The PDK used here is IHP SG13G2 with a modified .lib file: the timing, capacitance and power values were changed, while the .lef, .gds and wire RC files are unchanged. All results below are for the modified .lib, and differ from what the original PDK gives.

$ cat config.mk
export PLATFORM = ihp-sg13g2
export DESIGN_NAME = fetch_unit_flat
export DESIGN_NICKNAME = d
export VERILOG_FILES = /design/src/rtl/fetch_unit_pkg.sv /design/src/rtl/fetch_unit_if.sv /design/src/rtl/fetch_unit.sv /design/src/flat_wrapper.sv
export SDC_FILE = /design/constraint.sdc
export NUM_CORES = 1
export LEC_CHECK = 0
export ABC_CLOCK_PERIOD_IN_PS = 1800
export BUFFER_PORTS_ARGS = -buffer_cell sg13g2_buf_2
export CAP_MARGIN = 10
export CORE_MARGIN = 22
export CORE_UTILIZATION = 42
export CTS_BUF_LIST = sg13g2_buf_4
export DETAILED_ROUTE_END_ITERATION = 16
export HOLD_SLACK_MARGIN = 0.1
export LIB_FILES = /design/modified/sg13g2_stdcell_typ_1p20V_25C.lib
export PLACE_DENSITY = 0.66
export REMOVE_ABC_BUFFERS = 1
export SETUP_SLACK_MARGIN = 0.2
export SYNTH_ARGS = -nofsm -noshare
export SYNTH_HDL_FRONTEND = slang
export SYNTH_SLANG_ARGS = --single-unit
$ cat constraint.sdc
create_clock -name CLK -period 1.8 [get_ports CLK]
set_input_delay 0.27 -clock CLK [delete_from_list [all_inputs] [get_ports CLK]]
set_output_delay 0.27 -clock CLK [all_outputs]
set_load 0.02 [all_outputs]
$ cat src/rtl/fetch_unit_pkg.sv
// ============================================================================
// fetch_unit_pkg : shared types for the instruction fetch stage
// Rev 1.0 - initial release
// ============================================================================
`default_nettype none

package fetch_unit_pkg;

   typedef logic [31:0] word_t;

   typedef enum logic [1:0] {
      FETCH  = 2'd0,
      HOLD   = 2'd1,
      DRAIN  = 2'd2,
      HALTED = 2'd3
   } fetch_state_t;

   localparam word_t c_WORD_MASK = 32'hFFFF_FFFC;
   localparam word_t c_WORD_STEP = 32'h0000_0004;

   function automatic word_t word_align(input word_t a);
      return a & c_WORD_MASK;
   endfunction

endpackage

`default_nettype wire

$ cat src/rtl/fetch_unit_if.sv
// ============================================================================
// fetch_unit_if : icache, hazard/EX and IF/ID signals around the fetch stage
// Rev 1.0 - initial release
// ============================================================================
`default_nettype none

interface fetch_unit_if;
   import fetch_unit_pkg::*;

   logic  ihit_i;
   word_t iload_i;
   logic  iren_o;
   word_t iaddr_o;
   logic  stall_i;
   logic  redirect_i;
   word_t redirect_pc_i;
   logic  halt_i;
   logic  valid_o;
   word_t instr_o;
   word_t npc_o;

   modport fu (
      input  ihit_i, iload_i, stall_i, redirect_i, redirect_pc_i, halt_i,
      output iren_o, iaddr_o, valid_o, instr_o, npc_o
   );

   modport ic (
      output ihit_i, iload_i,
      input  iren_o, iaddr_o
   );

   modport hu (
      output stall_i, redirect_i, redirect_pc_i, halt_i,
      input  valid_o, instr_o, npc_o
   );

endinterface

`default_nettype wire

$ cat src/rtl/fetch_unit.sv
// ============================================================================
// fetch_unit : PC owner, icache requester and IF/ID presenter
// Rev 1.0 - initial release
// ============================================================================
`default_nettype none

module fetch_unit
   import fetch_unit_pkg::*;
#(
   parameter word_t PC_INIT = 32'h0000_0000
) (
   input  wire logic CLK,
   input  wire logic RST,
   fetch_unit_if.fu  bus
);

   fetch_state_t r_state, w_state;
   word_t        r_pc, w_pc;
   word_t        r_buf_instr, w_buf_instr;
   word_t        r_buf_npc, w_buf_npc;
   word_t        r_pend_pc, w_pend_pc;

   word_t        w_pc_inc;
   word_t        w_target;
   word_t        w_drain_target;

   assign w_pc_inc       = r_pc + c_WORD_STEP;
   assign w_target       = word_align(bus.redirect_pc_i);
   // A redirect arriving while draining overrides the earlier pending target.
   assign w_drain_target = bus.redirect_i ? w_target : r_pend_pc;

   always_ff @(posedge CLK) begin
      if (RST) begin
         r_state     <= FETCH;
         r_pc        <= PC_INIT;
         r_buf_instr <= '0;
         r_buf_npc   <= '0;
         r_pend_pc   <= '0;
      end else begin
         r_state     <= w_state;
         r_pc        <= w_pc;
         r_buf_instr <= w_buf_instr;
         r_buf_npc   <= w_buf_npc;
         r_pend_pc   <= w_pend_pc;
      end
   end

   always_comb begin
      w_state     = r_state;
      w_pc        = r_pc;
      w_buf_instr = r_buf_instr;
      w_buf_npc   = r_buf_npc;
      w_pend_pc   = r_pend_pc;

      if (bus.halt_i) begin
         w_state = HALTED;
      end else begin
         case (r_state)
            FETCH: begin
               if (bus.redirect_i) begin
                  if (bus.ihit_i) begin
                     w_pc = w_target;
                  end else begin
                     // The miss stays outstanding; keep iaddr until it lands.
                     w_pend_pc = w_target;
                     w_state   = DRAIN;
                  end
               end else if (bus.ihit_i) begin
                  w_pc = w_pc_inc;
                  if (bus.stall_i) begin
                     w_buf_instr = bus.iload_i;
                     w_buf_npc   = w_pc_inc;
                     w_state     = HOLD;
                  end
               end
            end
            HOLD: begin
               if (bus.redirect_i) begin
                  w_pc    = w_target;
                  w_state = FETCH;
               end else if (!bus.stall_i) begin
                  w_state = FETCH;
               end
            end
            DRAIN: begin
               if (bus.ihit_i) begin
                  w_pc    = w_drain_target;
                  w_state = FETCH;
               end else begin
                  w_pend_pc = w_drain_target;
               end
            end
            HALTED: begin
               w_state = HALTED;
            end
            default: begin
               w_state = FETCH;
            end
         endcase
      end
   end

   always_comb begin
      bus.iren_o  = 1'b0;
      bus.iaddr_o = r_pc;
      bus.valid_o = 1'b0;
      bus.instr_o = '0;
      bus.npc_o   = '0;

      case (r_state)
         FETCH: begin
            bus.iren_o  = 1'b1;
            bus.valid_o = bus.ihit_i & ~bus.redirect_i;
            bus.instr_o = bus.iload_i;
            bus.npc_o   = w_pc_inc;
         end
         HOLD: begin
            bus.valid_o = 1'b1;
            bus.instr_o = r_buf_instr;
            bus.npc_o   = r_buf_npc;
         end
         DRAIN: begin
            bus.iren_o = 1'b1;
         end
         default: begin
            bus.iren_o = 1'b0;
         end
      endcase

      if (RST) begin
         bus.iren_o  = 1'b0;
         bus.valid_o = 1'b0;
      end
   end

endmodule

`default_nettype wire

$ cat src/flat_wrapper.sv
// flat-port wrapper written by rule: the top's interface ports become plain ports
module fetch_unit_flat import fetch_unit_pkg::*;
#(
   parameter word_t PC_INIT = 32'h0000_0000
)
  (CLK, RST, bus_ihit_i, bus_iload_i, bus_stall_i, bus_redirect_i, bus_redirect_pc_i, bus_halt_i, bus_iren_o, bus_iaddr_o, bus_valid_o, bus_instr_o, bus_npc_o);
  fetch_unit_if bus_i ();
  input  wire logic CLK;
  input  wire logic RST;
  input wire logic [$bits(bus_i.ihit_i)-1:0] bus_ihit_i;
  input wire logic [$bits(bus_i.iload_i)-1:0] bus_iload_i;
  input wire logic [$bits(bus_i.stall_i)-1:0] bus_stall_i;
  input wire logic [$bits(bus_i.redirect_i)-1:0] bus_redirect_i;
  input wire logic [$bits(bus_i.redirect_pc_i)-1:0] bus_redirect_pc_i;
  input wire logic [$bits(bus_i.halt_i)-1:0] bus_halt_i;
  output wire logic [$bits(bus_i.iren_o)-1:0] bus_iren_o;
  output wire logic [$bits(bus_i.iaddr_o)-1:0] bus_iaddr_o;
  output wire logic [$bits(bus_i.valid_o)-1:0] bus_valid_o;
  output wire logic [$bits(bus_i.instr_o)-1:0] bus_instr_o;
  output wire logic [$bits(bus_i.npc_o)-1:0] bus_npc_o;
  assign bus_i.ihit_i = bus_ihit_i;
  assign bus_i.iload_i = bus_iload_i;
  assign bus_i.stall_i = bus_stall_i;
  assign bus_i.redirect_i = bus_redirect_i;
  assign bus_i.redirect_pc_i = bus_redirect_pc_i;
  assign bus_i.halt_i = bus_halt_i;
  assign bus_iren_o = bus_i.iren_o;
  assign bus_iaddr_o = bus_i.iaddr_o;
  assign bus_valid_o = bus_i.valid_o;
  assign bus_instr_o = bus_i.instr_o;
  assign bus_npc_o = bus_i.npc_o;
  fetch_unit #(.PC_INIT(PC_INIT)) u_core (.CLK(CLK), .RST(RST), .bus(bus_i));
endmodule
$ cat ihp-sg13g2_excerpts/config.mk
# Some lines of ihp-sg13g2/config.mk
# A value set with ?= is a default, which the design's own settings replace.
export DONT_USE_CELLS += \
sg13g2_lgcp_1 \
sg13g2_sighold \
sg13g2_slgcp_1 \
sg13g2_dfrbp_2
export IO_PLACER_V ?= Metal2
export IO_PLACER_H ?= Metal3
export MIN_ROUTING_LAYER    ?= Metal2
export MAX_ROUTING_LAYER    ?= Metal5
$ cat ihp-sg13g2_excerpts/tech.lef
# Some lines of ihp-sg13g2/lef/sg13g2_tech.lef
LAYER Metal2
  TYPE ROUTING ;
  DIRECTION VERTICAL ;
  PITCH 0.48 ;
  WIDTH 0.20 ;
END Metal2
LAYER Metal3
  TYPE ROUTING ;
  DIRECTION HORIZONTAL ;
  PITCH 0.42 ;
  WIDTH 0.20 ;
END Metal3
LAYER Metal4
  TYPE ROUTING ;
  DIRECTION VERTICAL ;
  PITCH 0.48 ;
  WIDTH 0.20 ;
END Metal4
LAYER Metal5
  TYPE ROUTING ;
  DIRECTION HORIZONTAL ;
  PITCH 0.42 ;
  WIDTH 0.20 ;
END Metal5
# Some lines of ihp-sg13g2/lef/sg13g2_stdcell.lef
SITE CoreSite
  CLASS CORE ;
  SIZE 0.48 BY 3.78 ;
END CoreSite
$ cat ihp-sg13g2_excerpts/setRC.tcl
# Some lines of ihp-sg13g2/setRC.tcl
# Resistance in kohm and capacitance in pF, per um of wire. Final timing uses extracted values instead.
set_layer_rc -layer Metal2 -resistance 2.53519E-03 -capacitance 1.69121E-04
set_layer_rc -layer Metal3 -resistance 1.54329E-03 -capacitance 1.82832E-04
set_layer_rc -layer Metal4 -resistance 6.31424E-04 -capacitance 1.66454E-04
set_layer_rc -layer Metal5 -resistance 6.84051E-04 -capacitance 8.57431E-05
set_wire_rc -signal -resistance 2.07259E-03 -capacitance 1.73072E-04
set_wire_rc -clock -resistance 2.48603E-03 -capacitance 1.44812E-04
$ cat ihp-sg13g2_excerpts/modified/cells.lib
/* modified .lib (not the original values) */
/* An excerpt, not the whole library; the values are the modified ones that the flow read. It holds,
   for a selection of cell families, the type with the most instances after synthesis of the first
   run. It also covers part of the worst setup path after synthesis of the first run. Some of that
   path's arcs have their delay table, with only the index points near the path's slews and loads.
   Further tables are examples, with their first few index points only. Other cells, attributes and
   tables are omitted. */
/* /design/modified/sg13g2_stdcell_typ_1p20V_25C.lib (modified) */
library (sg13g2_stdcell_typ_1p20V_25C) {
  delay_model : table_lookup;
  capacitive_load_unit (1,pf);
  leakage_power_unit : "1pW";
  time_unit : "1ns";
  voltage_unit : "1V";
  nom_voltage : 1.2;
  power_lut_template (POWER_7x7ds1) {
    variable_1 : input_transition_time;
    variable_2 : total_output_net_capacitance;
  }
  lu_table_template (TIMING_DELAY_7x7ds1) {
    variable_1 : input_net_transition;
    variable_2 : total_output_net_capacitance;
  }
  power_lut_template (passive_POWER_7x1ds1) {
    variable_1 : input_transition_time;
  }
  cell (sg13g2_a21oi_1) {
    area : 9.072;
    cell_leakage_power : 83.5682;
    pin (Y) {
      direction : "output";
      function : "!((A1*A2)+B1)";
      timing () {
        related_pin : "A1";
        timing_sense : negative_unate;
        timing_type : combinational;
        cell_rise (TIMING_DELAY_7x7ds1) {
          index_1 ("0.0186, 0.0966");
          index_2 ("0.001, 0.0234, 0.039");
          values ( \
            "0.0652052, 0.248397, 0.373543", \
            "0.10098, 0.293515, 0.41925" \
          );
        }
      }
      internal_power () {
        related_pin : "B1";
        rise_power (POWER_7x7ds1) {
          index_1 ("0.0186, 0.0966, 0.174");
          index_2 ("0.001, 0.0234, 0.039");
          values ( \
            "0.00169768, 0.0020364, 0.00200516", \
            "0.00165268, 0.00184801, 0.00188437", \
            "0.00176926, 0.00179006, 0.0018351" \
          );
        }
      }
    }
    pin (A1) {
      direction : "input";
      capacitance : 0.0029235;
      rise_capacitance : 0.00289634;
      fall_capacitance : 0.00295066;
    }
    pin (A2) {
      direction : "input";
      capacitance : 0.00295801;
      rise_capacitance : 0.00300295;
      fall_capacitance : 0.00291307;
    }
    pin (B1) {
      direction : "input";
      capacitance : 0.00279194;
      rise_capacitance : 0.00286034;
      fall_capacitance : 0.00272356;
    }
  }
  cell (sg13g2_and2_1) {
    area : 9.072;
    cell_leakage_power : 82.566;
    pin (X) {
      direction : "output";
      function : "(A*B)";
    }
    pin (A) {
      direction : "input";
      capacitance : 0.00269511;
      rise_capacitance : 0.00269703;
      fall_capacitance : 0.00269318;
    }
    pin (B) {
      direction : "input";
      capacitance : 0.00268829;
      rise_capacitance : 0.00274487;
      fall_capacitance : 0.0026317;
    }
  }
  cell (sg13g2_and4_1) {
    area : 14.5152;
    pin (X) {
      direction : "output";
      function : "(A*B*C*D)";
      timing () {
        related_pin : "D";
        timing_sense : positive_unate;
        timing_type : combinational;
        cell_rise (TIMING_DELAY_7x7ds1) {
          index_1 ("0.174, 0.3294, 0.6408");
          index_2 ("0.001, 0.0234");
          values ( \
            "0.278458, 0.403185", \
            "0.325166, 0.453906", \
            "0.394935, 0.530843" \
          );
        }
      }
    }
    pin (A) {
      direction : "input";
      capacitance : 0.00251196;
      rise_capacitance : 0.00249778;
      fall_capacitance : 0.00252613;
    }
    pin (B) {
      direction : "input";
      capacitance : 0.00264554;
      rise_capacitance : 0.00268208;
      fall_capacitance : 0.00260899;
    }
    pin (C) {
      direction : "input";
      capacitance : 0.00264066;
      rise_capacitance : 0.00268707;
      fall_capacitance : 0.00259425;
    }
    pin (D) {
      direction : "input";
      capacitance : 0.0026491;
      rise_capacitance : 0.00270551;
      fall_capacitance : 0.00259268;
    }
  }
  cell (sg13g2_buf_1) {
    area : 7.2576;
    cell_leakage_power : 58.468;
    pin (X) {
      direction : "output";
      function : "A";
    }
    pin (A) {
      direction : "input";
      capacitance : 0.00319138;
      rise_capacitance : 0.00323275;
      fall_capacitance : 0.00315001;
    }
  }
  cell (sg13g2_buf_4) {
    area : 14.5152;
    pin (X) {
      direction : "output";
      function : "A";
      timing () {
        related_pin : "A";
        timing_sense : positive_unate;
        timing_type : combinational;
        cell_rise (TIMING_DELAY_7x7ds1) {
          index_1 ("0.0186, 0.0966");
          index_2 ("0.001, 0.0936");
          values ( \
            "0.0552729, 0.114248", \
            "0.0877984, 0.147696" \
          );
        }
      }
    }
    pin (A) {
      direction : "input";
      capacitance : 0.00522003;
      rise_capacitance : 0.00544147;
      fall_capacitance : 0.00499861;
    }
  }
  cell (sg13g2_dfrbpq_1) {
    area : 48.9888;
    cell_leakage_power : 290.994;
    pin (Q) {
      direction : "output";
      function : "IQ";
      timing () {
        related_pin : "CLK";
        timing_sense : non_unate;
        timing_type : rising_edge;
        cell_rise (TIMING_DELAY_7x7ds1) {
          index_1 ("0.0186, 0.0966, 0.174");
          index_2 ("0.039, 0.0648");
          values ( \
            "0.225141, 0.286231", \
            "0.257664, 0.318449", \
            "0.27937, 0.340146" \
          );
        }
      }
    }
    pin (CLK) {
      direction : "input";
      capacitance : 0.00324053;
      rise_capacitance : 0.00347414;
      fall_capacitance : 0.00296797;
      internal_power () {
        rise_power (passive_POWER_7x1ds1) {
          index_1 ("0.0186, 0.0966, 0.174");
          values ( \
            "0.00607574, 0.00586328, 0.00587779" \
          );
        }
      }
    }
    pin (D) {
      direction : "input";
      capacitance : 0.00166096;
      rise_capacitance : 0.00164915;
      fall_capacitance : 0.00167277;
    }
    pin (RESET_B) {
      direction : "input";
      capacitance : 0.00595139;
      rise_capacitance : 0.00596301;
      fall_capacitance : 0.0059417;
    }
    ff (IQ,IQN) {
      clear : "RESET_B'";
      clocked_on : "CLK";
      next_state : "D";
    }
  }
  cell (sg13g2_inv_1) {
    area : 5.4432;
    cell_leakage_power : 39.062;
    pin (Y) {
      direction : "output";
      function : "!(A)";
      timing () {
        related_pin : "A";
        timing_sense : negative_unate;
        timing_type : combinational;
        cell_rise (TIMING_DELAY_7x7ds1) {
          index_1 ("0.0186, 0.0966");
          index_2 ("0.001, 0.0234");
          values ( \
            "0.0168631, 0.0696155", \
            "0.0326634, 0.104451" \
          );
        }
      }
    }
    pin (A) {
      direction : "input";
      capacitance : 0.00424383;
      rise_capacitance : 0.00432042;
      fall_capacitance : 0.00416725;
    }
  }
  cell (sg13g2_mux2_1) {
    area : 18.144;
    cell_leakage_power : 172.437;
    pin (X) {
      direction : "output";
      function : "(!S*A0)+(S*A1)";
      timing () {
        related_pin : "A0";
        timing_sense : positive_unate;
        timing_type : combinational;
        cell_rise (TIMING_DELAY_7x7ds1) {
          index_1 ("0.0186, 0.0966, 0.174");
          index_2 ("0.001, 0.0234, 0.039");
          values ( \
            "0.0692086, 0.131073, 0.169959", \
            "0.100319, 0.162475, 0.201445", \
            "0.121489, 0.184428, 0.223523" \
          );
        }
      }
    }
    pin (A0) {
      direction : "input";
      capacitance : 0.00305861;
      rise_capacitance : 0.00310531;
      fall_capacitance : 0.00301189;
    }
    pin (A1) {
      direction : "input";
      capacitance : 0.00317307;
      rise_capacitance : 0.00321959;
      fall_capacitance : 0.00312655;
    }
    pin (S) {
      direction : "input";
      capacitance : 0.00555534;
      rise_capacitance : 0.00560625;
      fall_capacitance : 0.00550443;
    }
  }
  cell (sg13g2_nand2_1) {
    area : 7.2576;
    cell_leakage_power : 42.2477;
    pin (Y) {
      direction : "output";
      function : "!(A*B)";
      internal_power () {
        related_pin : "B";
        rise_power (POWER_7x7ds1) {
          index_1 ("0.0186, 0.0966");
          index_2 ("0.001, 0.0234, 0.039");
          values ( \
            "0.00141943, 0.00152679, 0.00150883", \
            "0.00130842, 0.00142773, 0.00143152" \
          );
        }
      }
    }
    pin (A) {
      direction : "input";
      capacitance : 0.00406916;
      rise_capacitance : 0.00412797;
      fall_capacitance : 0.00401035;
    }
    pin (B) {
      direction : "input";
      capacitance : 0.00419915;
      rise_capacitance : 0.0043654;
      fall_capacitance : 0.00403288;
    }
  }
  cell (sg13g2_nand4_1) {
    area : 10.8864;
    pin (Y) {
      direction : "output";
      function : "!(A*B*C*D)";
      timing () {
        related_pin : "C";
        timing_sense : negative_unate;
        timing_type : combinational;
        cell_fall (TIMING_DELAY_7x7ds1) {
          index_1 ("0.0966, 0.174, 0.3294");
          index_2 ("0.0234, 0.039, 0.0648");
          values ( \
            "0.31007, 0.442828, 0.661911", \
            "0.338224, 0.471731, 0.690893", \
            "0.38879, 0.52656, 0.747675" \
          );
        }
      }
    }
    pin (A) {
      direction : "input";
      capacitance : 0.00404815;
      rise_capacitance : 0.00409248;
      fall_capacitance : 0.00400381;
    }
    pin (B) {
      direction : "input";
      capacitance : 0.00424458;
      rise_capacitance : 0.00438084;
      fall_capacitance : 0.0041083;
    }
    pin (C) {
      direction : "input";
      capacitance : 0.00427099;
      rise_capacitance : 0.00442517;
      fall_capacitance : 0.00411681;
    }
    pin (D) {
      direction : "input";
      capacitance : 0.00422907;
      rise_capacitance : 0.00440099;
      fall_capacitance : 0.00405716;
    }
  }
  cell (sg13g2_nor2_1) {
    area : 7.2576;
    cell_leakage_power : 67.168;
    pin (Y) {
      direction : "output";
      function : "!(A+B)";
    }
    pin (A) {
      direction : "input";
      capacitance : 0.00316231;
      rise_capacitance : 0.00313267;
      fall_capacitance : 0.00319195;
    }
    pin (B) {
      direction : "input";
      capacitance : 0.00303582;
      rise_capacitance : 0.00311248;
      fall_capacitance : 0.00295915;
    }
  }
  cell (sg13g2_nor4_2) {
    area : 21.7728;
    pin (Y) {
      direction : "output";
      function : "!(A+B+C+D)";
      timing () {
        related_pin : "B";
        timing_sense : negative_unate;
        timing_type : combinational;
        cell_rise (TIMING_DELAY_7x7ds1) {
          index_1 ("0.0186, 0.0966");
          index_2 ("0.001, 0.0468, 0.078");
          values ( \
            "0.143643, 0.514632, 0.763726", \
            "0.177892, 0.550676, 0.800268" \
          );
        }
      }
    }
    pin (A) {
      direction : "input";
      capacitance : 0.00598924;
      rise_capacitance : 0.00592004;
      fall_capacitance : 0.00605842;
    }
    pin (B) {
      direction : "input";
      capacitance : 0.00594585;
      rise_capacitance : 0.0059278;
      fall_capacitance : 0.00596388;
    }
    pin (C) {
      direction : "input";
      capacitance : 0.00589894;
      rise_capacitance : 0.00592816;
      fall_capacitance : 0.00586973;
    }
    pin (D) {
      direction : "input";
      capacitance : 0.00575533;
      rise_capacitance : 0.00594743;
      fall_capacitance : 0.00556323;
    }
  }
  cell (sg13g2_o21ai_1) {
    area : 9.072;
    cell_leakage_power : 93.7136;
    pin (Y) {
      direction : "output";
      function : "!((A1+A2)*B1)";
      timing () {
        related_pin : "A1";
        timing_sense : negative_unate;
        timing_type : combinational;
        cell_rise (TIMING_DELAY_7x7ds1) {
          index_1 ("0.0186, 0.0966");
          index_2 ("0.001, 0.0234, 0.039");
          values ( \
            "0.0634994, 0.212446, 0.314435", \
            "0.0905809, 0.24323, 0.345488" \
          );
        }
      }
    }
    pin (A1) {
      direction : "input";
      capacitance : 0.00407958;
      rise_capacitance : 0.00419166;
      fall_capacitance : 0.00396749;
    }
    pin (A2) {
      direction : "input";
      capacitance : 0.00404213;
      rise_capacitance : 0.00426832;
      fall_capacitance : 0.00381593;
    }
    pin (B1) {
      direction : "input";
      capacitance : 0.00388365;
      rise_capacitance : 0.00399254;
      fall_capacitance : 0.00377476;
    }
  }
  cell (sg13g2_or3_1) {
    area : 12.7008;
    cell_leakage_power : 78.0307;
    pin (X) {
      direction : "output";
      function : "(A+B+C)";
      timing () {
        related_pin : "A";
        timing_sense : positive_unate;
        timing_type : combinational;
        cell_rise (TIMING_DELAY_7x7ds1) {
          index_1 ("0.0186, 0.0966, 0.174");
          index_2 ("0.001, 0.0234");
          values ( \
            "0.0723032, 0.148061", \
            "0.118095, 0.194294", \
            "0.149228, 0.22665" \
          );
        }
      }
    }
    pin (A) {
      direction : "input";
      capacitance : 0.0031909;
      rise_capacitance : 0.00320392;
      fall_capacitance : 0.0031779;
    }
    pin (B) {
      direction : "input";
      capacitance : 0.00310898;
      rise_capacitance : 0.00315419;
      fall_capacitance : 0.00306378;
    }
    pin (C) {
      direction : "input";
      capacitance : 0.00295579;
      rise_capacitance : 0.00307425;
      fall_capacitance : 0.00283734;
    }
  }
  cell (sg13g2_tiehi) {
    area : 7.2576;
    cell_leakage_power : 34.259;
    pin (L_HI) {
      direction : "output";
      function : "1";
    }
  }
  cell (sg13g2_xnor2_1) {
    area : 14.5152;
    cell_leakage_power : 120.756;
    pin (Y) {
      direction : "output";
      function : "!(A^B)";
      timing () {
        related_pin : "A";
        timing_sense : non_unate;
        timing_type : combinational;
        cell_rise (TIMING_DELAY_7x7ds1) {
          index_1 ("0.0186, 0.0966, 0.174");
          index_2 ("0.001, 0.0234, 0.039");
          values ( \
            "0.0609236, 0.208785, 0.309509", \
            "0.0917703, 0.244813, 0.345944", \
            "0.110933, 0.275931, 0.377936" \
          );
        }
      }
    }
    pin (A) {
      direction : "input";
      capacitance : 0.0062964;
      rise_capacitance : 0.00633358;
      fall_capacitance : 0.00625923;
    }
    pin (B) {
      direction : "input";
      capacitance : 0.00569891;
      rise_capacitance : 0.00572276;
      fall_capacitance : 0.00567505;
    }
  }
}
# results with the modified .lib
# Yosys cells after proc, flatten, opt, wreduce, memory -nomap -nowiden
# Cells that the tools add are included.
[totals] regBits=130 out_inout_bits=98 wordCells=57
[op_classes] n_reduce_logical=8 bitwise_logic=3 add_sub_neg=1 n_mux=26 eq_ne=14
[ops] operator="32-bit 2-to-1 mux" count=9
[ops] operator="32-bit case mux with 2 select lines" count=3
[ops] operator="32-bit case mux with 3 select lines" count=1
[ops] operator="32-bit by 3-bit adder with 32-bit output, second input constant" count=1
[ops] operator="5-bit AND reduction" count=4
[ops] operator="2-bit 2-to-1 mux" count=8
[ops] operator="4-bit != test, second input constant" count=4
[ops] operator="2-bit != test, second input constant" count=6
[ops] operator="2-bit case mux with 4 select lines" count=1
[ops] operator="2-bit == test, second input constant" count=2
[ops] operator="1-bit 2-to-1 mux" count=3
[ops] operator="3-bit != test, second input constant" count=1
[ops] operator="3-bit nonzero test" count=1
[ops] operator="2-bit by 1-bit == test with 1-bit output, second input constant" count=1
[ops] operator="2-bit logical NOT" count=1
[ops] operator="1-bit NOT" count=2
[ops] operator="1-bit case mux with 2 select lines" count=1
[ops] operator="2-bit nonzero test" count=1
[ops] operator="2-bit OR reduction" count=1
[ops] operator="1-bit AND" count=1

# Longest topological paths before layout
# Gate-level depths: netlist of the first run.
[logic_depth] depth_word=5 mapped_depth=8 depth_no_buf=5

# Least setup slack after synthesis of the first run
# Ideal clock, no wire load.
[synth_timing] kind="reg-to-output" startpoint="register u_core.r_pc[13] (netlist: u_core.bus.iaddr_o[13])" endpoint="output bus_npc_o[29]" arrival_ps=1620 t_required_ps=1530 n_path_buf=1 setup_slack_ps=-90 stages_incl_launch_ff=7 path_cell_list="dfrbpq_1 -> nand4_1 -> nor4_2 -> and4_1 -> buf_4 -> nor3_2 -> nor4_2"
[synth_via] elab_chain_len=2
[synth_lines] element="from (decl)" line_no="fetch_unit.sv:18" text="word_t r_pc, w_pc;"
[synth_lines] element="from (signal assigned)" line_no="fetch_unit.sv:41" text="r_pc <= w_pc;"
[synth_lines] element="32-bit by 3-bit adder with 32-bit output" line_no="fetch_unit.sv:27" text="assign w_pc_inc = r_pc + c_WORD_STEP;"
[synth_lines] element="32-bit case mux with 2 select lines" line_no="fetch_unit.sv:110" text="case (r_state)"
[synth_lines] element="to (decl)" line_no="flat_wrapper.sv:20" text="output wire logic [$bits(bus_i.npc_o)-1:0] bus_npc_o;"
# Every way passes these cells.

# Final worst setup path of the first run
[layout_timing] startpoint="register u_core.r_pc[5] (netlist: u_core.bus.iaddr_o[5])" endpoint="register u_core.r_pc[16] (netlist: u_core.bus.iaddr_o[16])"
[layout_via] elab_chain_len=4
[layout_lines] element="32-bit by 3-bit adder with 32-bit output" line_no="fetch_unit.sv:27"
[layout_lines] element="32-bit 2-to-1 mux" line_no="fetch_unit.sv:68" text="end else if (bus.ihit_i) begin"
[layout_lines] element="32-bit 2-to-1 mux" line_no="fetch_unit.sv:60" text="if (bus.redirect_i) begin"
[layout_lines] element="32-bit case mux with 3 select lines" line_no="fetch_unit.sv:58" text="case (r_state)"
# Every way passes these cells. The select of a mux whose other input is x is not followed.
# A chain may end at the register's enable or synchronous reset.

# Use of the excerpt's cells after synthesis of the first run
[synth_cell_usage] cell_type="nand2_1" count=259 total_area_um2=1879.7
[synth_cell_usage] cell_type="a21oi_1" count=170 total_area_um2=1542.2
[synth_cell_usage] cell_type="dfrbpq_1" count=130 total_area_um2=6368.5
[synth_cell_usage] cell_type="buf_1" count=79 total_area_um2=573.4
[synth_cell_usage] cell_type="o21ai_1" count=72 total_area_um2=653.2
[synth_cell_usage] cell_type="nor2_1" count=63 total_area_um2=457.2
[synth_cell_usage] cell_type="inv_1" count=27 total_area_um2=147.0
[synth_cell_usage] cell_type="nand4_1" count=23 total_area_um2=250.4
[synth_cell_usage] cell_type="and2_1" count=20 total_area_um2=181.4
[synth_cell_usage] cell_type="xnor2_1" count=16 total_area_um2=232.2
[synth_cell_usage] cell_type="nor4_2" count=8 total_area_um2=174.2
[synth_cell_usage] cell_type="buf_4" count=7 total_area_um2=101.6
[synth_cell_usage] cell_type="mux2_1" count=6 total_area_um2=108.9
[synth_cell_usage] cell_type="and4_1" count=4 total_area_um2=58.1
[synth_cell_usage] cell_type="or3_1" count=2 total_area_um2=25.4
[synth_cell_usage] cell_type="tiehi" count=1 total_area_um2=7.3
[synth_cell_usage] cell_type="other types (17)" count=161 total_area_um2=1806.2
[synth_cell_usage] cell_type="total" count=1048 total_area_um2=14566.9

# Worst setup path after synthesis of the first run, arc by arc
# Ideal clock, no wire load.
[synth_path_start] kind="reg-to-output" launch_clk_at_ns=0.0000
[synth_arcs] cell_type="dfrbpq_1" pins="CLK->Q" edges="rise->rise" input_transition_ns=0.0000 fanout=7 output_load_pF=0.0467 cell_delay_ns=0.2356 out_arrival_ns=0.2356
[synth_arcs] cell_type="nand4_1" pins="C->Y" edges="rise->fall" input_transition_ns=0.1670 fanout=6 output_load_pF=0.0259 cell_delay_ns=0.3570 out_arrival_ns=0.5927
[synth_arcs] cell_type="nor4_2" pins="D->Y" edges="fall->rise" input_transition_ns=0.3426 fanout=3 output_load_pF=0.0098 cell_delay_ns=0.2610 out_arrival_ns=0.8537
[synth_arcs] cell_type="and4_1" pins="D->X" edges="rise->rise" input_transition_ns=0.2457 fanout=1 output_load_pF=0.0054 cell_delay_ns=0.3251 out_arrival_ns=1.1788
[synth_arcs] cell_type="buf_4" pins="A->X" edges="rise->rise" input_transition_ns=0.0749 fanout=6 output_load_pF=0.0204 cell_delay_ns=0.0912 out_arrival_ns=1.2700
[synth_arcs] cell_type="nor3_2" pins="C->Y" edges="rise->fall" input_transition_ns=0.0309 fanout=1 output_load_pF=0.0060 cell_delay_ns=0.0425 out_arrival_ns=1.3125
[synth_arcs] cell_type="nor4_2" pins="B->Y" edges="fall->rise" input_transition_ns=0.0404 fanout=1 output_load_pF=0.0200 cell_delay_ns=0.3073 out_arrival_ns=1.6198
[synth_path_end] arrival_ns=1.6198 t_required_ns=1.5300 setup_slack_ns=-0.0898

# results with the modified .lib
==> out/results.tsv, run 1 <==
stage	metric	value	unit
yosys	syn_area_per_cell	13.9	um2
sta	finalSetupViolCount	28	
detailed_routing	routed.top_layer	Metal5	
yosys	netlist_area	14600	um2
power	power	4670	uW
sta	drv_slew	0	
clock_network	clk_latency	0.32	ns
run	max-cap-violations	0	
clock_network	cts-htree-levels	5	
yosys	synth_simple_gate_area_share	27.0	%
yosys	synth_comb_area_leader	simple AND/OR/NAND/NOR gates	
detailed_routing	drtAntennaViolNets	0	
global_routing	grt_max_degree	17	
floorplanning	fp-row-count	49	
yosys	synth_top_area_cell	dfrbpq_1	
yosys	synth-compound-area-share	19.3	%
power	cellLeakagePower	0.578	uW
global_routing	grt_pass1_wl	60100	um
detailed_routing	drt_iter0_drc	491	
sta	fin_crit	1.97	ns
sta	holdWs	0.138	ns
cells_and_area	instances_no_fill	1640	
power	cellPowerDensity	232	nW/um2
detailed_routing	metal4_wirelength	1830	um
cells_and_area	num_antenna_cells	0	
global_routing	grt_pass1_vias	9206	
yosys	synth.area.top_cells	dfrbpq_1 (44%), nand2_1 (13%), a21oi_1 (11%)	
sta	min_period_over_period	110	%
detailed_routing	route.detailed.drc	0	
cells_and_area	nFillCells	1966	
detailed_routing	vias	9225	
floorplanning	taps	0	
global_routing	overflow	0	
sta	slew_headroom	89.1	%
detailed_routing	wl_per_cell	24.3	um
detailed_routing	wl_metal3	17200	um
placed_design	post-dp-hpwl	29700	um
clock_network	clockBufferDepth	3	
cells_and_area	nNetsFinal	1710	
cells_and_area	final_area	20100	um2
yosys	yosysWarnings	1	
clock_network	cts_sinks	130	
worst_setup_path	start_kind	flop	
floorplanning	start_util	42.3	%
clock_network	cts_inserted_buffers	49	
sta	fin_setup_tns	-2.86	ns
worst_setup_path	startpoint	u_core.bus.iaddr_o[5]	
placed_design	port_buffers	165	
placed_design	placedCellCount	1437	
sta	skew	0.00785	ns
placed_design	gp_congestion	0.497	
detailed_routing	wl_metal2	20800	um
outcome	status	finished with violations	
worst_hold_path	hold_start	bus_redirect_pc_i[24]	
global_routing	antenna_found_initial	0	
sta	rsz0062_at_grt	true	
worst_setup_path	crit_arrival	2.18	ns
detailed_routing	routed_wl	39900	um
floorplanning	fp.dieH	230	um
cells_and_area	areaGrowthSynthToFinish	38.3	%
outcome	violations	max-fanout violations, negative setup slack	
clock_network	clk_pin_slew	0.03	ns
clock_network	cts_root_buffer	buf_4	
yosys	synth_mux_area_share	0.747	%
cells_and_area	multi_input_area	7510	um2
floorplanning	dieWidth	230	um
sta	setup_ws	-0.175	ns
floorplanning	dieArea	53000	um2
sta	fmax	506	MHz
worst_setup_path	critPathKind	reg -> reg	
worst_setup_path	cp-end-kind	flop	
global_routing	grt.total_usage	9.82	%
cells_and_area	drive_gt1_share	25.2	%
worst_setup_path	r2r-start	u_core.bus.iaddr_o[5]	
clock_network	tritoncts	done	
worst_setup_path	cp_max_fo	5	
worst_setup_path	worst-endpoint-required	2.00	ns
sta	drv_fanout	1	
yosys	yosysUniqueCellTypes	33	
power	vdd_drop_max	0.00411	V
worst_hold_path	hold_path.class	in -> reg	
detailed_routing	drt_first_pass_iters	5	
floorplanning	ioPinCount	168	
yosys	synth_seq_cells	130	
yosys	yosysSeqAreaShare	43.7	%
placed_design	dpl-instance-area	17600	um2
cells_and_area	regArea	6390	um2
sta	tightest_slew	0.273	ns
sta	hold_viol_final	0	
detailed_routing	routed_via_density	5.63	
yosys	synthCells	1048	
floorplanning	core	34400	um2
yosys	synth_top_cell_area_share	43.7	%
yosys	synth-xor-area-share	2.19	%
[path summary, 6_finish.rpt]
check	endpoint	slack, ns	depth (start not counted)
worst max-delay path	u_core.bus.iaddr_o[16]	-0.17	22
worst min-delay path	u_core.r_pend_pc[24]	0.14	3
worst max register to register	u_core.bus.iaddr_o[16]	-0.17	22
worst min register to register	u_core.r_pend_pc[1]	0.28	1
[logic make-up after synthesis]
logic type / after synthesis
xor gates and xnor gates: 22
and+or+nand+nor: 470
DFF: 130
muxes: 6
buffers and inverters: 126
other: 1
AOI/OAI and AO/OA: 293
[cells in the final DEF, fill, tap and decap left out, types with 3 or more instances in the layout]
cell / instances
buf_2: 253
nand2_1: 247
buf_1: 235
a21oi_1: 147
tiehi: 130
dfrbpq_1: 120
o21ai_1: 72
buf_4: 60
nor2_1: 56
inv_1: 28
nand3_1: 25
a22oi_1: 25
nor3_1: 24
nand4_1: 23
a21oi_2: 23
a21o_1: 17
xnor2_1: 16
nor4_2: 15
and2_1: 14
nand2_2: 12
buf_8: 11
dfrbpq_2: 10
nor3_2: 9
a221oi_1: 8
nor2_2: 7
and2_2: 6
xor2_1: 6
nand2b_1: 6
mux2_1: 6
nand3b_1: 5
and3_1: 4
nor4_1: 3
nor2b_1: 3
[metrics by stage]
step	setup slack (ns)	util (%)
CTS	-0.232	56.7
global placement	0.0436	51.2
floorplan	-2.43	-
finish	-0.175	58.6
global route	-0.314	58.6
detailed placement	0.00897	51.2
[synthesized netlist by cell type]
master	count
a21o_1	18
mux2_1	6
dfrbpq_1	130
nor2_1	63
nor2b_1	3
nor3_1	31
buf_4	7
or3_1	2
nor3_2	2
nand2b_1	6
o21ai_1	72
a221oi_1	8
and2_1	20
xnor2_1	16
buf_16	1
xor2_1	6
or4_2	1
inv_1	27
a21oi_1	170
nand3_1	25
or2_1	2
tiehi	1
nand3b_1	5
nor4_1	10
buf_1	79
buf_8	3
buf_2	9
nor4_2	8
and4_1	4
nand4_1	23
a22oi_1	25
nand2_1	259
and3_1	6
[worst max-delay path, cell delays in order, from the launching register on]
cell and delay, ns:
dfrbpq_2 0.16, nand4_1 0.14, buf_4 0.11, buf_8 0.07
nor4_2 0.20, buf_1 0.09, buf_1 0.06, buf_2 0.06
buf_2 0.05, buf_1 0.05, buf_1 0.05, buf_1 0.05
buf_1 0.05, buf_1 0.05, buf_1 0.05, buf_1 0.06
buf_2 0.06, buf_2 0.05, buf_2 0.05, buf_2 0.06
nand3b_1 0.08, a21o_1 0.18, a21oi_1 0.10
[power breakdown]
| part | internal, uW | switching, uW | total [uW] |
|---|---|---|---|
| Combinational | 234 | 622 | 856 |
| Clock | 669 | 900 | 1570 |
| Sequential | 2210 | 38.3 | 2250 |
| Total | 3110 | 1560 | 4670 |
[sequential cells by signal, indices dropped and copies added, names as in the netlist]
register and count:
u_core.r_buf_npc 32, u_core.r_state 2, u_core.r_pend_pc 32, u_core.bus.iaddr_o 32, u_core.r_buf_instr 32
[final cells by class]
cell class / instances / share of cell area [%]
multi-input combinational: 791 / 37.3
sequential: 130 / 31.7
timing repair buffer: 511 / 22.0
tie: 130 / 4.68
clock buffer: 49 / 3.53
inverter: 27 / 0.738
clock inverter: 2 / 0.0540
[routing by layer]
layer,up-vias,track usage [%]
Metal5,-,0
Metal4,2,0.101
Metal3,297,15.1
Metal2,4189,25.3
Metal1,4737,-
[what timing repair did]
action	in CTS	in global routing
setup endpoints to repair	88	123
setup buffers	107	44
hold endpoints to repair	0	1
pin swaps	67	46
resized for setup	99	77
hold buffers	0	1
Power figures use the tool's default switching activity.
==> inputs of run 2 (changes only) <==
--- a/config.mk
+++ b/config.mk
@@ -12,8 +12,10 @@
 export CORE_UTILIZATION = 42
 export CTS_BUF_LIST = sg13g2_buf_4
 export DETAILED_ROUTE_END_ITERATION = 16
+export GPL_TIMING_DRIVEN = 1
 export HOLD_SLACK_MARGIN = 0.1
 export LIB_FILES = /design/modified/sg13g2_stdcell_typ_1p20V_25C.lib
+export MAX_ROUTING_LAYER = Metal4
 export PLACE_DENSITY = 0.66
 export REMOVE_ABC_BUFFERS = 1
 export SETUP_SLACK_MARGIN = 0.2
# results with the modified .lib
==> out/results.tsv, run 2 (synthesis gave the netlist of run 1 again) <==
stage	metric	value	unit	change
global_routing	overflow	0		unchanged
worst_setup_path	startpoint	u_core.bus.iaddr_o[5]		
placed_design	post-dp-hpwl	29700	um	unchanged
cells_and_area	final_area	20200	um2	about the same
sta	setup_ws	-0.192	ns	-0.0174 ns
clock_network	clockBufferDepth	3		unchanged
power	combPwrFrac	18.3	%	about the same
sta	rsz0062_at_grt	true		
outcome	violations	max-fanout violations, negative setup slack		
worst_setup_path	max_stage_delay	0.20	ns	about the same
detailed_routing	route.detailed.drc	0		unchanged
placed_design	dpl-instance-area	17600	um2	unchanged
detailed_routing	routed_wl	40200	um	+0.80%
worst_setup_path	path_buf_inv	17		unchanged
run	max-cap-violations	0		unchanged
floorplanning	fp.dieH	230	um	unchanged
detailed_routing	wl_per_cell	24.5	um	+0.86%
floorplanning	ioPinCount	168		unchanged
placed_design	placedCellCount	1437		unchanged
clock_network	cts_inserted_buffers	49		unchanged
worst_setup_path	worst-endpoint-required	2.00	ns	about the same
power	p_sw_share	33.4	%	about the same
cells_and_area	instances_no_fill	1639		-0.061%
worst_setup_path	crit_top_cell	buf_1		
clock_network	cts-htree-levels	5		unchanged
floorplanning	core	34400	um2	unchanged
worst_setup_path	critPathKind	reg -> reg		
sta	fin_setup_tns	-3.04	ns	-0.180 ns
sta	skew	0.00823	ns	+0.000374 ns
worst_setup_path	crit_chain	nand4_1, buf_4, buf_8, nor4_2, buf_1, buf_1, buf_2, buf_2, buf_1, buf_1, buf_1, buf_1, buf_1, buf_1, buf_1, buf_2, buf_2, buf_2, buf_2, nand3b_1, a21o_1, a21oi_1		
global_routing	grt_max_degree	17		unchanged
power	power.switching	1560	uW	about the same
worst_setup_path	crit_family	buffers and inverters		
cells_and_area	areaGrowthSynthToFinish	38.3	%	about the same
detailed_routing	vias	9242		+0.18%
worst_setup_path	start_kind	flop		
sta	drv_fanout	1		unchanged
cells_and_area	num_antenna_cells	0		unchanged
power	power.share.clock	33.6	%	about the same
cells_and_area	mostFrequentLayoutCells	buf_2 (250), nand2_1 (247), buf_1 (236), a21oi_1 (146), tiehi (130)		
cells_and_area	layout.cells.most_common	buf_2		
sta	hold_viol_final	0		unchanged
global_routing	antenna_found_initial	0		unchanged
clock_network	cts_root_buffer	buf_4		
floorplanning	dieArea	53000	um2	unchanged
sta	tightest_slew	0.273	ns	+0.0000935 ns
cells_and_area	nNetsFinal	1709		-0.058%
worst_hold_path	hold_start	bus_redirect_pc_i[24]		
cells_and_area	drive_gt1_share	25.0	%	-0.17 points
worst_setup_path	r2r-start	u_core.bus.iaddr_o[5]		
worst_hold_path	hold_path.class	in -> reg		
worst_setup_path	cp_max_fo	5		unchanged
outcome	status	finished with violations		
detailed_routing	drtAntennaViolNets	0		unchanged
worst_setup_path	cp-end-kind	flop		
detailed_routing	wl_metal2	20900	um	+0.14%
power	power.internal	3110	uW	about the same
worst_setup_path	crit_arrival	2.20	ns	+0.02 ns
placed_design	gp_congestion	0.617		+24%
floorplanning	start_util	42.3	%	unchanged
clock_network	clk_pin_slew	0.03	ns	about the same
clock_network	cts_sinks	130		unchanged
clock_network	clk_latency	0.32	ns	about the same
power	power_frac_seq	48.1	%	about the same
sta	fmax	502	MHz	-0.87%
power	cellLeakagePower	0.578	uW	-0.11%
worst_setup_path	cpMaxStageDelayCell	nor4_2		
floorplanning	dieWidth	230	um	unchanged
global_routing	grt_pass1_vias	9275		+0.75%
sta	min_period_over_period	111	%	+0.97 points
detailed_routing	wl_metal3	17200	um	-0.16%
power	cellPowerDensity	232	nW/um2	about the same
sta	fin_crit	1.99	ns	+0.0174 ns
placed_design	post-place-ws	0.00897	ns	unchanged
power	power	4670	uW	about the same
global_routing	grt_pass1_wl	60200	um	+0.26%
clock_network	tritoncts	done		
floorplanning	taps	0		unchanged
sta	finalSetupViolCount	28		unchanged
power	vdd_drop_max	0.00404	V	-1.7%
detailed_routing	routed_via_density	5.64		+0.25%
sta	slew_headroom	89.1	%	about the same
global_routing	grt.total_usage	13.6	%	+3.8 points
floorplanning	fp-row-count	49		unchanged
placed_design	port_buffers	165		unchanged
detailed_routing	metal4_wirelength	2150	um	+17%
detailed_routing	drt_first_pass_iters	5		unchanged
detailed_routing	drt_iter0_drc	597		+22%
sta	drv_slew	0		unchanged
[run 2: changes by cell type in the layout (fill, tap and decap cells not counted), sizes merged]
cell  delta
buf      -1
[run 2: path summary, 6_finish.rpt]
| check | to | slack (ns) | cells past startpoint |
|---|---|---|---|
| hold / removal | u_core.r_pend_pc[24] | 0.14 | 3 |
| setup reg to reg | u_core.bus.iaddr_o[16] | -0.19 | 22 |
| hold reg to reg | u_core.r_pend_pc[1] | 0.27 | 1 |
| setup / recovery | u_core.bus.iaddr_o[16] | -0.19 | 22 |
[run 2: what timing repair did]
action / CTS / global route
setup buffers: 107 / 43
endpoints found under the setup margin: 88 / 122
pin swaps: 67 / 50
gates resized for setup: 99 / 76
hold buffers: 0 / 1
endpoints found under the hold margin: 0 / 1
[run 2: final cells by class]
class,instances,area [um2]
Sequential cell,130,6390
Timing Repair Buffer,510,4440
Tie cell,130,943
Multi-Input combinational cell,791,7510
Clock buffer,49,711
Inverter,27,149
Clock inverter,2,10.9
Fill cell,1970,14300
[run 2: stage by stage]
stage / util (%) / hold WS (ns)
2_1_floorplan: - / 0.254
3_3_place_gp: 51.2 / 0.266
3_5_place_dp: 51.2 / 0.269
4_1_cts: 56.7 / 0.115
5_1_grt: 58.6 / 0.105
6_report: 58.6 / 0.137
[run 2: power groups by stage]
stage                     clock [uW]  combinational (uW)  sequential [uW]
after CTS                       1590                 819             2250
after global routing            1740                 948             2250
after detailed placement           0                 774             2270
final                           1570                 855             2250
after floorplan                    0                 345             2320
after global placement             0                 765             2260
[run 2: routing by layer]
metal	GRT usage (%)	vias up	share of wire [%]
Metal1	-	4737	-
Metal2	25.2	4177	52
Metal3	15.1	328	43
Metal4	0.118	0	5.4
Metal5	-	-	0
[run 2: tightest hold or removal path: cells and delay by family]
family	cells	cell delay [ns]
AND/OR/NAND/NOR	1	0.03
AO/OA/AOI/OAI	1	0.07
buffers and inverters	1	0.05
